`src/rtl/ras_stack.sv`:
```
// Return address stack for fetch1, fed by the BTB's ras_ctl prediction.
//
// Optional feature macro: RAS_TOS_REPAIR_EN
//   When defined, adds ras_ckpt_tos_o / flush_tos_i so a redirect also rewrites
//   the checkpointed top entry, undoing wrong-path push or pop-then-push damage.
//
// Ports:
//   clock, reset        core clock; synchronous active-high reset
//   ras_valid_i         bundle valid with BTB hit, qualifies ras_ctl_i
//   ras_ctl_i           00 none, 01 push, 10 pop, 11 pop-then-push
//   push_addr_i         return address to push (bits [1:0] dropped)
//   ras_tos_o           top-of-stack address, 0 when empty
//   ras_empty_o         occupancy is zero
//   ras_underflow_o     one-cycle pulse after a pop on an empty stack
//   ras_ckpt_ptr_o      current TOS pointer, carried with the bundle
//   ras_ckpt_cnt_o      current occupancy, carried with the bundle
//   flush_i             redirect: restore flush_ptr_i / flush_cnt_i
//   ras_ckpt_tos_o      (RAS_TOS_REPAIR_EN) copy of ras_tos_o for checkpointing
//   flush_tos_i         (RAS_TOS_REPAIR_EN) top entry value to restore on flush
module ras_stack #(
  parameter int unsigned DEPTH = 16,
  parameter int unsigned PW    = 4
) (
  input  logic          clock,
  input  logic          reset,
  input  logic          ras_valid_i,
  input  logic [1:0]    ras_ctl_i,
  input  logic [63:0]   push_addr_i,
  output logic [63:0]   ras_tos_o,
  output logic          ras_empty_o,
  output logic          ras_underflow_o,
  output logic [PW-1:0] ras_ckpt_ptr_o,
  output logic [PW:0]   ras_ckpt_cnt_o,
  input  logic          flush_i,
  input  logic [PW-1:0] flush_ptr_i,
  input  logic [PW:0]   flush_cnt_i
`ifdef RAS_TOS_REPAIR_EN
  ,
  output logic [63:0]   ras_ckpt_tos_o,
  input  logic [63:0]   flush_tos_i
`endif
);

  localparam logic [1:0]    CtlNone    = 2'b00;
  localparam logic [1:0]    CtlPush    = 2'b01;
  localparam logic [1:0]    CtlPop     = 2'b10;
  localparam logic [1:0]    CtlPopPush = 2'b11;
  localparam logic [PW-1:0] PtrReset   = PW'(DEPTH - 1);
  localparam logic [PW:0]   CntMax     = (PW + 1)'(DEPTH);

  logic [61:0]   mem_q [DEPTH];
  logic [PW-1:0] ptr_q, ptr_d;
  logic [PW:0]   cnt_q, cnt_d;
  logic          underflow_q, underflow_d;

  logic          wr_en;
  logic [PW-1:0] wr_idx;
  logic [61:0]   wr_data;

  // Only the word address is stored; the low bits are always zero.
  logic unused_addr_lsbs;
`ifdef RAS_TOS_REPAIR_EN
  assign unused_addr_lsbs = ^{push_addr_i[1:0], flush_tos_i[1:0]};
`else
  assign unused_addr_lsbs = ^push_addr_i[1:0];
`endif

  always_comb begin
    ptr_d       = ptr_q;
    cnt_d       = cnt_q;
    underflow_d = 1'b0;
    wr_en       = 1'b0;
    wr_idx      = ptr_q;
    wr_data     = push_addr_i[63:2];

    if (flush_i) begin
      // Redirect wins over any same-cycle operation from the (wrong-path) bundle.
      ptr_d = flush_ptr_i;
      cnt_d = (flush_cnt_i > CntMax) ? CntMax : flush_cnt_i;
`ifdef RAS_TOS_REPAIR_EN
      wr_en   = 1'b1;
      wr_idx  = flush_ptr_i;
      wr_data = flush_tos_i[63:2];
`endif
    end else if (ras_valid_i) begin
      unique case (ras_ctl_i)
        CtlNone: ;
        CtlPush: begin
          // PW == log2(DEPTH), so pointer arithmetic wraps modulo DEPTH for free.
          ptr_d  = ptr_q + 1'b1;
          wr_en  = 1'b1;
          wr_idx = ptr_q + 1'b1;
          // A push on a full stack silently overwrites the oldest entry.
          cnt_d  = (cnt_q == CntMax) ? cnt_q : cnt_q + 1'b1;
        end
        CtlPop: begin
          if (cnt_q != '0) begin
            ptr_d = ptr_q - 1'b1;
            cnt_d = cnt_q - 1'b1;
          end else begin
            underflow_d = 1'b1;
          end
        end
        CtlPopPush: begin
          // Replace the top entry in place; an empty stack gains one entry.
          wr_en  = 1'b1;
          wr_idx = ptr_q;
          if (cnt_q == '0) cnt_d = (PW + 1)'(1);
        end
        default: ;
      endcase
    end
  end

  always_ff @(posedge clock) begin
    if (reset) begin
      ptr_q       <= PtrReset;
      cnt_q       <= '0;
      underflow_q <= 1'b0;
    end else begin
      ptr_q       <= ptr_d;
      cnt_q       <= cnt_d;
      underflow_q <= underflow_d;
    end
  end

  always_ff @(posedge clock) begin
    if (reset) begin
      for (int i = 0; i < int'(DEPTH); i++) mem_q[i] <= '0;
    end else if (wr_en) begin
      mem_q[wr_idx] <= wr_data;
    end
  end

  assign ras_empty_o     = (cnt_q == '0);
  assign ras_tos_o       = ras_empty_o ? 64'h0 : {mem_q[ptr_q], 2'b00};
  assign ras_underflow_o = underflow_q;
  assign ras_ckpt_ptr_o  = ptr_q;
  assign ras_ckpt_cnt_o  = cnt_q;
`ifdef RAS_TOS_REPAIR_EN
  assign ras_ckpt_tos_o  = ras_tos_o;
`endif

endmodule

```
`config.mk`:
```
export PLATFORM = ihp-sg13g2
export DESIGN_NAME = ras_stack
export DESIGN_NICKNAME = d
export VERILOG_FILES = /design/src/rtl/ras_stack.sv
export SDC_FILE = /design/constraint.sdc
export NUM_CORES = 1
export LEC_CHECK = 0
export BUFFER_PORTS_ARGS = -buffer_cell sg13g2_buf_4
export CORE_MARGIN = 25
export CORE_UTILIZATION = 51
export DETAILED_ROUTE_END_ITERATION = 10
export PLACE_DENSITY = 0.7
export SLEW_MARGIN = 20
export SYNTH_ARGS = -nofsm -noshare
export SYNTH_HDL_FRONTEND = slang
export SYNTH_SLANG_ARGS = --single-unit
```
`constraint.sdc`:
```
create_clock -name clock -period 1.5 [get_ports clock]
set_input_delay 0.225 -clock clock [delete_from_list [all_inputs] [get_ports clock]]
set_output_delay 0.225 -clock clock [all_outputs]
set_load 0.01 [all_outputs]
```
Word level (Yosys, flattened, before mapping):

Memory sizes are Yosys's and may differ from the RTL's. A register that Yosys moved wholly into a read port is not among the register bits.
Index checks and enable logic that the tools add are counted.
Widths: inputs -> output; s select.

* register bits after elaboration: 10
* memory bits (writable): 992
* output and inout bits: 75
* memories: 1

* add/sub/neg operators: 4
* $lt $le $gt $ge: 1
* equality and inequality tests: 7
* muxes and demuxes: 29
* bitwise logic cells: 2
* reduce and logical (&&, ||, !) cells: 10

Memory list
* mem_q: words 16, width 62, rd ports 1, clocked after Yosys merged registers in 1, write ports 16, RTL line 51 `logic [61:0] mem_q [DEPTH];`

Operators by type and width (count)
* $mux 64: 1
* $mux 62: 1
* $reduce_or 62->1: 1
* $mux 4: 9
* $mux 5: 6
* $pmux 5 s3: 1
* $mux 1: 10
* $ne 3x3->1 const B: 3
* $pmux 4 s2: 1
* $add 5x1->5 const B: 1
* $eq 5x5->1 const B: 1
* $gt 5x5->1 const B: 1
* $logic_not 5->1: 1
* $reduce_and 5->1: 1
* $reduce_bool 5->1: 1
* $sub 5x1->5 const B: 1
* $add 4x1->4 const B: 1
* $eq 2x2->1 const B: 2
* $reduce_bool 4->1: 1
* $reduce_or 4->1: 1
* $sub 4x1->4 const B: 1
* $reduce_and 3->1: 1
* $reduce_bool 3->1: 1
* $eq 2x1->1 const B: 1
* other kinds (3): 4

Longest topological paths before layout:

Gate-level depths: netlist of the first run.

* word-level depth: 10
* depth in mapped cells: 10
* depth with buffers taken out: 5

Worst setup path before layout of the first run:

OpenSTA, ideal clock, no wires.

* path type: input port to flip-flop
* from: input port flush_i
* to: memory mem_q[11][10]
* data arrival time: 1.239 ns
* data required time: 1.382 ns
* path slack: 0.143 ns
* cell stages on the path: 10
* path through: buf_8 -> nand2b_2 -> buf_4 -> nor4_2 -> and2_1 -> buf_8 -> nand2_2 -> buf_16 -> buf_16 -> mux2_1

RTL lines
* start, declared: RTL line 34 `input logic flush_i,`
* end, declared: RTL line 51

==> impl_metrics.yaml, run 1 <==
status:
  outcome: "complete, but fails checks"
  violations: "fanout limit, setup timing"
sta:
  setup_viol: 62
  fin_crit_ns: 1.832
  worst_slew_pin_slew_ns: 0.3029
  hold_violations: 0
  fin_ws_ns: -0.3323
  drv_fanout: 1
  final-max-slew-violation-count: 0
  whs_ns: 0.08040
  fin_crit_sh_pct: 122.2
  max_freq_mhz: 545.8
  fin_worst_skew_ns: 0.009485
  rsz0062_at_grt: "yes"
  max-slew-margin-rel_pct: 87.92
die:
  die_area_um2: 232200
  start_util_pct: 51.65
  core_area_um2: 184100
  rows: 113
  io-pin-count: 154
  fp.dieH_um: 481.8
  n_tap_cell: 0
  die_x_um: 481.8
routing:
  antenna_left: 0
  first_pass_iters: 7
  wirelength_mm: 188.0
  avgViaCountPerCell: 5.711
  drc_errors: 0
  dr_total_vias: 37430
  first_iter_violations: 1780
  wire_per_inst_um: 28.68
cts:
  htreeDepth: 5
  cts_tree: "done"
  numCtsBuffers: 175
  worstSkewPairLatency_ns: 0.41
  cts-root-buf: "buf_16"
  cts_buffer_depth: 4
  cts.sinks: 1006
  clk_pin_slew_worst_paths_ns: 0.02
setup_path:
  crit_required_ns: 1.27
  path_cells: "buf_16, buf_16, buf_16, mux4_1, a21oi_2, o21ai_1, buf_2, buf_8"
  rrSetupSlack_ns: 0.05
  crit_fanout: 8
  reg2reg_from: "ras_ckpt_ptr_o[0]$_SDFFE_PP1P_"
  path_common_cell: "buf_16"
  cp_top_family: "buffers and inverters"
  reg2regPathDepth: 9
  reg2reg_to: "mem_q[13][39]$_SDFFCE_PN0P_"
  end_kind: "output port"
  cp_data_arrival_time_ns: 1.61
  max_stage_delay_ns: 0.22
  crit_type: "flop to output port"
  start_kind: "flop"
  slowest_stage: "dfrbpq_2"
  worst-path-buf-inv: 5
pwr:
  power_mw: 66.37
  p_per_area_nw_per_um2: 552.7
  power.leakage_nw: 4940
  max-vdd-ir-drop_v: 0.02511
global_routing:
  antenna_found_initial: 1
  grt_max_degree: 17
  grt_pass1_wl_mm: 286.4
  grt_overflow_total: 0
  grt_pass1_vias: 39380
  globalRouteTotalUtil_pct: 10.36
placed_design:
  dp_hpwl_mm: 140.1
  pre_cts_slack_ns: -0.2939
  port-buffer-count: 149
  routabilityCongestion: 0.4736
  post-place-cells: 6263
min_path:
  hp-start: "flush_cnt_i[3]"
  hp-class: "primary input to flop"
  whs_path_depth: 3
  min_to: "ras_ckpt_cnt_o[3]$_SDFFE_PP0P_"
final_layout:
  layout-drive-gt1-share_pct: 13.40
  num_antenna_cells: 0
  final_cells: 6554
  syn_to_final_growth_pct: 26.28
  final_nets: 6632
  final_cell_mix: "nand2_1, tiehi, dfrbpq_1, o21ai_1, mux2_1"
  final_common_cell: "nand2_1"
  postLayoutCoreUtil_pct: 65.23
yosys:
  synthDistinctLibCells: 40
  synth.cell_area_um2: 95100
  ys_seq_area_share_pct: 51.82
  yosys_warnings: 1
  yosys_register_bits: 1006
  avgSynthCellArea_um2: 19.84
  syn_inst: 4793
run:
  maxCapViolations: 0
==> worst register-to-register path: stages (launching register included) <==
cell and delay [ns]:
dfrbpq_2 0.21, xor2_1 0.12, nor4_2 0.18, buf_1 0.12
and3_2 0.21, buf_2 0.12, buf_8 0.09, buf_4 0.12
nand2_1 0.08, o21ai_1 0.06
==> cell families (layout without fill, tap and decap cells) <==
family                 Yosys count  in the layout  synth area share [%]
multiplexers                   748            748                 19.48
AO/OA/AOI/OAI                  716            716                 6.901
buffers and inverters          552           1307                 7.050
other                            2           1008               0.01526
flip-flops                    1006           1006                 51.82
AND/OR/NAND/NOR               1766           1766                 14.69
XOR/XNOR                         3              3               0.04579
==> flip-flops by register name, indices dropped and copies added, names as in the netlist, named ones only <==
name and count:
mem_q 992, ras_underflow_o 1, ras_ckpt_ptr_o 4, ras_ckpt_cnt_o 5
==> metrics by stage <==
stage	TNS [ns]	cell area, µm²
2_1_floorplan	0	102400
3_3_place_gp	-42.55	108900
3_5_place_dp	-61.03	108900
4_1_cts	-23.79	119200
5_1_grt	-27.32	120100
6_report	-16.79	120100
==> routing by layer <==
metal | part of all wire (%) | track usage (%) | wire, µm | vias up
Metal1 | - | - | - | 19850
Metal2 | 54 | 25.40 | 101000 | 16950
Metal3 | 44 | 16.82 | 82750 | 624
Metal4 | 2.2 | 0.01975 | 4149 | 12
Metal5 | 0.030 | 0 | 56 | -
==> worst max path at each step <==
| stage | endpoint | startpoint | cells after the start |
|---|---|---|---|
| after CTS | ras_tos_o[20] | flop | 9 |
| after detailed placement | mem_q[14][5]$_SDFFCE_PN0P_ | ras_ctl_i[0] | 11 |
| after floorplan | mem_q[11][10]$_SDFFCE_PN0P_ | flush_i | 10 |
| after global placement | mem_q[4][40]$_SDFFCE_PN0P_ | ras_ctl_i[0] | 9 |
| final | ras_tos_o[63] | flop | 8 |
| after global routing | ras_tos_o[56] | flop | 8 |
==> report_power, final <==
part	total (mW)	internal, mW	switching, mW
clock	25.7	17.2	8.48
sequential	36.6	36.5	0.0593
combinational	4.14	2.17	1.97
total	66.4	55.9	10.5
==> layout make-up <==
class                   count  area, µm²
clock buffers             177       8029
clock inverters             1      7.258
fillers                  8422      64020
inverters                  12      67.13
multi-input cells        3233      39410
flip-flops and latches   1006      49290
tie cells                1008       7316
repair buffers           1117      15970
==> cells in the mapped netlist <==
cell | count | share of area (%)
o21ai_1 | 628 | 6.0
and3_2 | 5 | 0.067
tiehi | 1 | 0.0076
mux2_1 | 500 | 9.5
nor2_2 | 1 | 0.011
and4_1 | 3 | 0.046
xor2_1 | 1 | 0.015
buf_8 | 75 | 1.9
nand2b_1 | 5 | 0.048
inv_1 | 11 | 0.063
and3_1 | 2 | 0.027
a21o_1 | 3 | 0.040
tielo | 1 | 0.0076
a22oi_1 | 1 | 0.011
nand3_1 | 5 | 0.048
nand2b_2 | 1 | 0.015
nand3b_1 | 3 | 0.040
and2_1 | 6 | 0.057
xnor2_1 | 2 | 0.031
or2_1 | 1 | 0.0095
nor4_1 | 5 | 0.057
buf_4 | 73 | 1.1
nor2b_2 | 1 | 0.013
nor2b_1 | 504 | 4.8
mux4_1 | 248 | 9.9
a21oi_1 | 74 | 0.71
nor2_1 | 17 | 0.13
buf_2 | 90 | 0.86
or4_1 | 1 | 0.015
nor3_1 | 8 | 0.076
nand2_1 | 1184 | 9.0
buf_16 | 21 | 1.0
nand2_2 | 3 | 0.034
inv_2 | 1 | 0.0076
nor4_2 | 2 | 0.046
buf_1 | 281 | 2.1
nand4_1 | 8 | 0.092
a221oi_1 | 10 | 0.15
dfrbpq_1 | 1006 | 52
or3_1 | 1 | 0.013
==> timing repair <==
action / CTS / global route
setup endpoints to repair: 183 / 430
pin swaps: 28 / 47
gates cloned: 0 / 0
hold buffers: 66 / 0
gates resized for setup: 123 / 104
setup buffers: 20 / 30
hold endpoints to repair: 314 / 0
Power figures use the tool's default switching activity.
==> run 2: changes to the inputs <==
--- a/config.mk
+++ b/config.mk
@@ -7,9 +7,8 @@
 export LEC_CHECK = 0
 export BUFFER_PORTS_ARGS = -buffer_cell sg13g2_buf_4
 export CORE_MARGIN = 25
-export CORE_UTILIZATION = 51
+export CORE_UTILIZATION = 46
 export DETAILED_ROUTE_END_ITERATION = 10
-export PLACE_DENSITY = 0.7
 export SLEW_MARGIN = 20
 export SYNTH_ARGS = -nofsm -noshare
 export SYNTH_HDL_FRONTEND = slang
==> run 2 against run 1 <==
The flow still finishes with violations (fanout limit, setup timing). Global-route usage shrank 1.1 points. Cell area up 0.94%. Clock power is essentially flat. Register-to-register slack lost 0.06 ns. First-iteration DRC count shrank 14%. Power rose by 0.31%. Routed wire length is 0.16% lower. Critical path type unchanged.
==> impl_metrics.yaml, run 2 (synthesis gave the netlist of run 1 again) <==
routing:
  drt-metal2-wl_mm: 101.4
  avgViaCountPerCell: 5.593
  wl_metal4_mm: 3.041
  dr_total_vias: 36790
  first_iter_violations: 1535
  antenna_left: 0
  wirelength_mm: 187.7
  dr_wl_metal3_mm: 83.20
  drc_errors: 0
  wire_per_inst_um: 28.53
  first_pass_iters: 4
global_routing:
  grt_max_degree: 17
  grt_pass1_wl_mm: 283.7
  antenna_found_initial: 0
  grt_pass1_vias: 38920
  globalRouteTotalUtil_pct: 9.263
  grt_overflow_total: 0
sta:
  setup_viol: 63
  drv_fanout: 1
  worst_slew_pin_slew_ns: 0.2435
  whs_ns: 0.08839
  fin_crit_ns: 1.918
  max-slew-margin-rel_pct: 90.29
  fin_ws_ns: -0.4185
  fin_crit_sh_pct: 127.9
  rsz0062_at_grt: "yes"
  final-max-slew-violation-count: 0
  hold_violations: 0
  max_freq_mhz: 521.3
  fin_worst_skew_ns: 0.007653
die:
  start_util_pct: 46.56
  die_x_um: 504.7
  core_area_um2: 204300
  n_tap_cell: 0
  io-pin-count: 154
  fp.dieH_um: 504.7
  die_area_um2: 254700
  rows: 119
placed_design:
  pre_cts_slack_ns: -0.3158
  place_area_um2: 109200
  post-place-cells: 6270
  dp_hpwl_mm: 140.4
  port-buffer-count: 149
  routabilityCongestion: 0.4710
final_layout:
  final_nets: 6655
  layout-drive-gt1-share_pct: 13.94
  final_cell_mix: "nand2_1, tiehi, dfrbpq_1, o21ai_1, mux2_1"
  final_common_cell: "nand2_1"
  final_cells: 6578
  multi_input_area_um2: 39530
  fin_area_um2: 121200
  top_register: "mem_q"
  syn_to_final_growth_pct: 27.46
  seq_area_um2: 49290
  num_antenna_cells: 0
  largest_reg_flops: 992
  n_fill_cell: 10130
cts:
  cts-root-buf: "buf_16"
  clk_pin_slew_worst_paths_ns: 0.03
  numCtsBuffers: 175
  htreeDepth: 5
  worstSkewPairLatency_ns: 0.41
  cts_tree: "done"
  cts.sinks: 1006
  cts_buffer_depth: 4
pwr:
  p_per_area_nw_per_um2: 549.2
  p_clk_share_pct: 38.6
  p_sw_mw: 10.56
  pwr-share-seq_pct: 54.9
  power_mw: 66.57
  power.leakage_nw: 6126
  p_int_mw: 56.01
  max-vdd-ir-drop_v: 0.03269
  swShare_pct: 15.86
  pwr-share-comb_pct: 6.5
run:
  maxCapViolations: 0
min_path:
  hp-class: "primary input to flop"
setup_path:
  crit_required_ns: 1.27
  cp_data_arrival_time_ns: 1.69
  crit_fanout: 7
  crit_type: "flop to output port"
  end_kind: "output port"
  start_kind: "flop"
status:
  violations: "fanout limit, setup timing"
  outcome: "complete, but fails checks"
## run 2: cell types whose count changed in the layout (fill, tap and decap cells not counted), sizes merged
| cell | delta |
|---|---|
| buf | +25 |
| dlygate4sd3 | -2 |
| inv | +1 |
## run 2: final timing paths
path | startpoint | to | slack, ns | depth (start not counted)
max | flop | ras_tos_o[43] | -0.42 | 9
min | flush_cnt_i[1] | ras_ckpt_cnt_o[1]$_SDFFE_PP0P_ | 0.09 | 3
max reg2reg | ras_ckpt_ptr_o[1]$_SDFFE_PP1P_ | mem_q[2][22]$_SDFFCE_PN0P_ | -0.01 | 10
min reg2reg | mem_q[14][2]$_SDFFCE_PN0P_ | mem_q[14][2]$_SDFFCE_PN0P_ | 0.29 | 2
## run 2: power groups by stage
stage               clock, mW  sequential [mW]  combinational, mW
floorplan                   0             36.8               2.45
global placement            0             36.8               3.76
detailed placement          0             36.9               3.77
CTS                      25.9             36.6               4.07
global route             26.9             36.6               4.64
finish                   25.7             36.6               4.34
## run 2: metrics by stage
stage / utilization [%] / TNS, ns
final: 59.35 / -20.21
after global routing: 59.35 / -37.62
after CTS: 58.49 / -27.54
after detailed placement: 53.48 / -32.71
after global placement: 53.48 / -27.41
after floorplan: - / 0
## run 2: what timing repair did
item                                   CTS  global route
endpoints found under the hold margin  344             0
resized for setup                      107           146
hold buffers                            64             0
setup endpoints to repair              146           422
setup buffers                           22            46
pin swaps                               26            57
## run 2: final cells by class
class                   instances  area share, %
flip-flops and latches       1006          40.66
multi-input cells            3233          32.61
repair buffers               1140          14.00
clock buffers                 177          6.623
tie cells                    1008          6.035
inverters                      12        0.05538
clock inverters                 2       0.008981
## run 2: layer usage
metal	vias up	GRT usage [%]	share of wire, %
Metal1	19910	-	-
Metal2	16490	22.19	54
Metal3	393	15.29	44
Metal4	2	0.1928	1.6
Metal5	-	0	0.0016
## run 2: worst max-delay path, stage by stage (launching register included)
cell and delay (ns):
dfrbpq_2 0.22, buf_16 0.10, buf_16 0.08, buf_16 0.08, buf_16 0.08, mux4_1 0.19
nor2b_1 0.10, a21oi_1 0.05, o21ai_1 0.21, buf_4 0.16
==> run 3: changes to the inputs <==
--- a/config.mk
+++ b/config.mk
@@ -6,7 +6,6 @@
 export NUM_CORES = 1
 export LEC_CHECK = 0
 export BUFFER_PORTS_ARGS = -buffer_cell sg13g2_buf_4
-export CORE_MARGIN = 25
 export CORE_UTILIZATION = 46
 export DETAILED_ROUTE_END_ITERATION = 10
 export SLEW_MARGIN = 20
==> constraint.sdc (replaced) <==
create_clock -name clock -period 2.3 [get_ports clock]
set_input_delay 0.345 -clock clock [delete_from_list [all_inputs] [get_ports clock]]
set_output_delay 0.345 -clock clock [all_outputs]
set_load 0.01 [all_outputs]
==> run 3 against run 2 <==
The run ends with fanout limit unresolved. Die area fell by 5.9%. Critical path depth is 1 lower. Sequential share of layout area up 2.9 points. Sequential power is 35% lower. Utilization fell by 3.9 points. Register-to-register slack better by 0.52 ns. Clock-buffer cell count unchanged. Routed wire length shrank 3.4%. First-iteration DRC count is 1.4% higher. Critical endpoint is now ras_tos_o[48]. Largest power group unchanged. Largest cell class unchanged. Combinational power down 47%. Power decreased by 36%. Sequential cell count did not move. Highest routed layer is now Metal4.
==> impl_metrics.yaml, run 3 (synthesis gave the netlist of run 1 again) <==
status:
  outcome: "complete, but fails checks"
  violations: "fanout limit"
cts:
  numCtsBuffers: 175
  cts_buffer_depth: 4
  clk_pin_slew_worst_paths_ns: 0.02
  htreeDepth: 5
  cts-root-buf: "buf_16"
  cts.sinks: 1006
  cts_tree: "done"
  worstSkewPairLatency_ns: 0.41
pwr:
  max-vdd-ir-drop_v: 0.01435
  swShare_pct: 15.73
  p_per_area_nw_per_um2: 378.5
  power.leakage_nw: 6407
  p_sw_mw: 6.741
  pwr-share-seq_pct: 55.7
  pwr-share-comb_pct: 5.3
  p_int_mw: 36.12
  power_mw: 42.86
  p_clk_share_pct: 39.0
setup_path:
  worst-path-buf-inv: 4
  path_common_cell: "buf_8"
  reg2regPathDepth: 9
  start_kind: "flop"
  crit_type: "flop to output port"
  slowest_stage: "dfrbpq_2"
  crit_required_ns: 1.96
  reg2reg_to: "mem_q[10][32]$_SDFFCE_PN0P_"
  rrSetupSlack_ns: 0.51
  path_cells: "buf_8, buf_8, buf_1, mux4_1, mux2_1, nand2_1, o21ai_1, buf_4"
  cp_top_family: "buffers and inverters"
  cp_data_arrival_time_ns: 1.79
  end_kind: "output port"
  reg2reg_from: "ras_ckpt_ptr_o[1]$_SDFFE_PP1P_"
  max_stage_delay_ns: 0.28
  crit_fanout: 8
die:
  rows: 119
  n_tap_cell: 0
  die_x_um: 489.7
  die_area_um2: 239800
  fp.dieH_um: 489.7
  start_util_pct: 46.56
  core_area_um2: 204300
  io-pin-count: 154
min_path:
  whs_path_depth: 3
  hp-class: "primary input to flop"
  hp-start: "push_addr_i[44]"
  min_to: "mem_q[10][42]$_SDFFCE_PN0P_"
final_layout:
  layout-drive-gt1-share_pct: 8.314
  syn_to_final_growth_pct: 19.07
  num_antenna_cells: 0
  top_register: "mem_q"
  final_cell_mix: "nand2_1, tiehi, dfrbpq_1, o21ai_1, buf_1"
  fin_area_um2: 113200
  n_fill_cell: 10670
  final_common_cell: "nand2_1"
  largest_reg_flops: 992
  final_nets: 6465
  postLayoutCoreUtil_pct: 55.44
routing:
  avgViaCountPerCell: 5.681
  first_iter_violations: 1556
  drc_errors: 0
  wirelength_mm: 181.3
  wire_per_inst_um: 28.39
  dr_total_vias: 36280
  first_pass_iters: 4
  antenna_left: 0
global_routing:
  grt_pass1_vias: 38640
  grt_pass1_wl_mm: 277.7
  grt_max_degree: 17
  antenna_found_initial: 0
  globalRouteTotalUtil_pct: 9.608
  grt_overflow_total: 0
sta:
  worst_slew_pin_slew_ns: 0.3988
  setup_viol: 0
  tns_ns: 0
  fin_crit_ns: 2.133
  rsz0062_at_grt: "yes"
  fin_crit_sh_pct: 92.75
  hold_violations: 0
  drv_fanout: 1
  final-max-slew-violation-count: 0
  fin_worst_skew_ns: 0.008616
  max-slew-margin-rel_pct: 84.09
  max_freq_mhz: 468.8
placed_design:
  dp_hpwl_mm: 136.1
  place_area_um2: 104400
  routabilityCongestion: 0.4741
  port-buffer-count: 149
run:
  maxCapViolations: 0
## run 3: power by group through the flow
stage               combinational (mW)  clock, mW  sequential (mW)
finish                            2.29       16.7             23.9
global route                      2.48       17.5             23.9
CTS                               2.25       16.9             23.9
detailed placement                2.20          0             24.0
global placement                  2.20          0             24.0
floorplan                         1.60          0             24.0
## run 3: final cells by class
class | count | area (µm²) | area share [%]
Clock buffer | 177 | 8029 | 7.090
Clock inverter | 1 | 7.258 | 0.006409
Tie cell | 1008 | 7316 | 6.461
Inverter | 12 | 68.95 | 0.06089
Timing Repair Buffer | 950 | 9422 | 8.321
Multi-Input combinational cell | 3233 | 39100 | 34.53
Sequential cell | 1006 | 49290 | 43.53
## run 3: worst max path at each step
stage,cells after the start,slack [ns],end
6_report,8,0.17,ras_tos_o[48]
5_1_grt,6,-0.06,ras_tos_o[23]
4_1_cts,7,0.002,ras_tos_o[37]
3_5_place_dp,9,0.22,mem_q[11][9]$_SDFFCE_PN0P_
3_3_place_gp,9,0.24,mem_q[11][4]$_SDFFCE_PN0P_
2_1_floorplan,10,0.82,mem_q[11][10]$_SDFFCE_PN0P_
## run 3: repair_timing
item | in CTS | in global routing
setup endpoints to repair | 62 | 58
gates resized for setup | 28 | 42
gates cloned | 0 | 0
pin swaps | 4 | 9
hold endpoints to repair | 36 | 4
hold buffers | 26 | 2
setup buffers | 1 | 3
## run 3: stage by stage
stage / hold slack [ns] / std cells / setup slack (ns)
finish: 0.1064 / 6387 / 0.1668
detailed placement: 0.2846 / 6177 / 0.2207
global route: 0.001754 / 6387 / -0.05530
CTS: 0.0002403 / 6382 / 0.001886
floorplan: 0.2718 / 5799 / 0.8232
global placement: 0.2808 / 6177 / 0.2409
## run 3: worst min-delay path, stage by stage
cell	delay (ns)
buf_4	0.06
nand2_1	0.03
o21ai_1	0.04
## run 3: metal layers
| metal | GRT usage [%] | routed length [µm] | vias up |
|---|---|---|---|
| Metal3 | 16.10 | 82980 | 342 |
| Metal5 | 0 | 0 | - |
| Metal4 | 0.08926 | 2478 | 0 |
| Metal1 | - | - | 19500 |
| Metal2 | 22.80 | 95890 | 16440 |
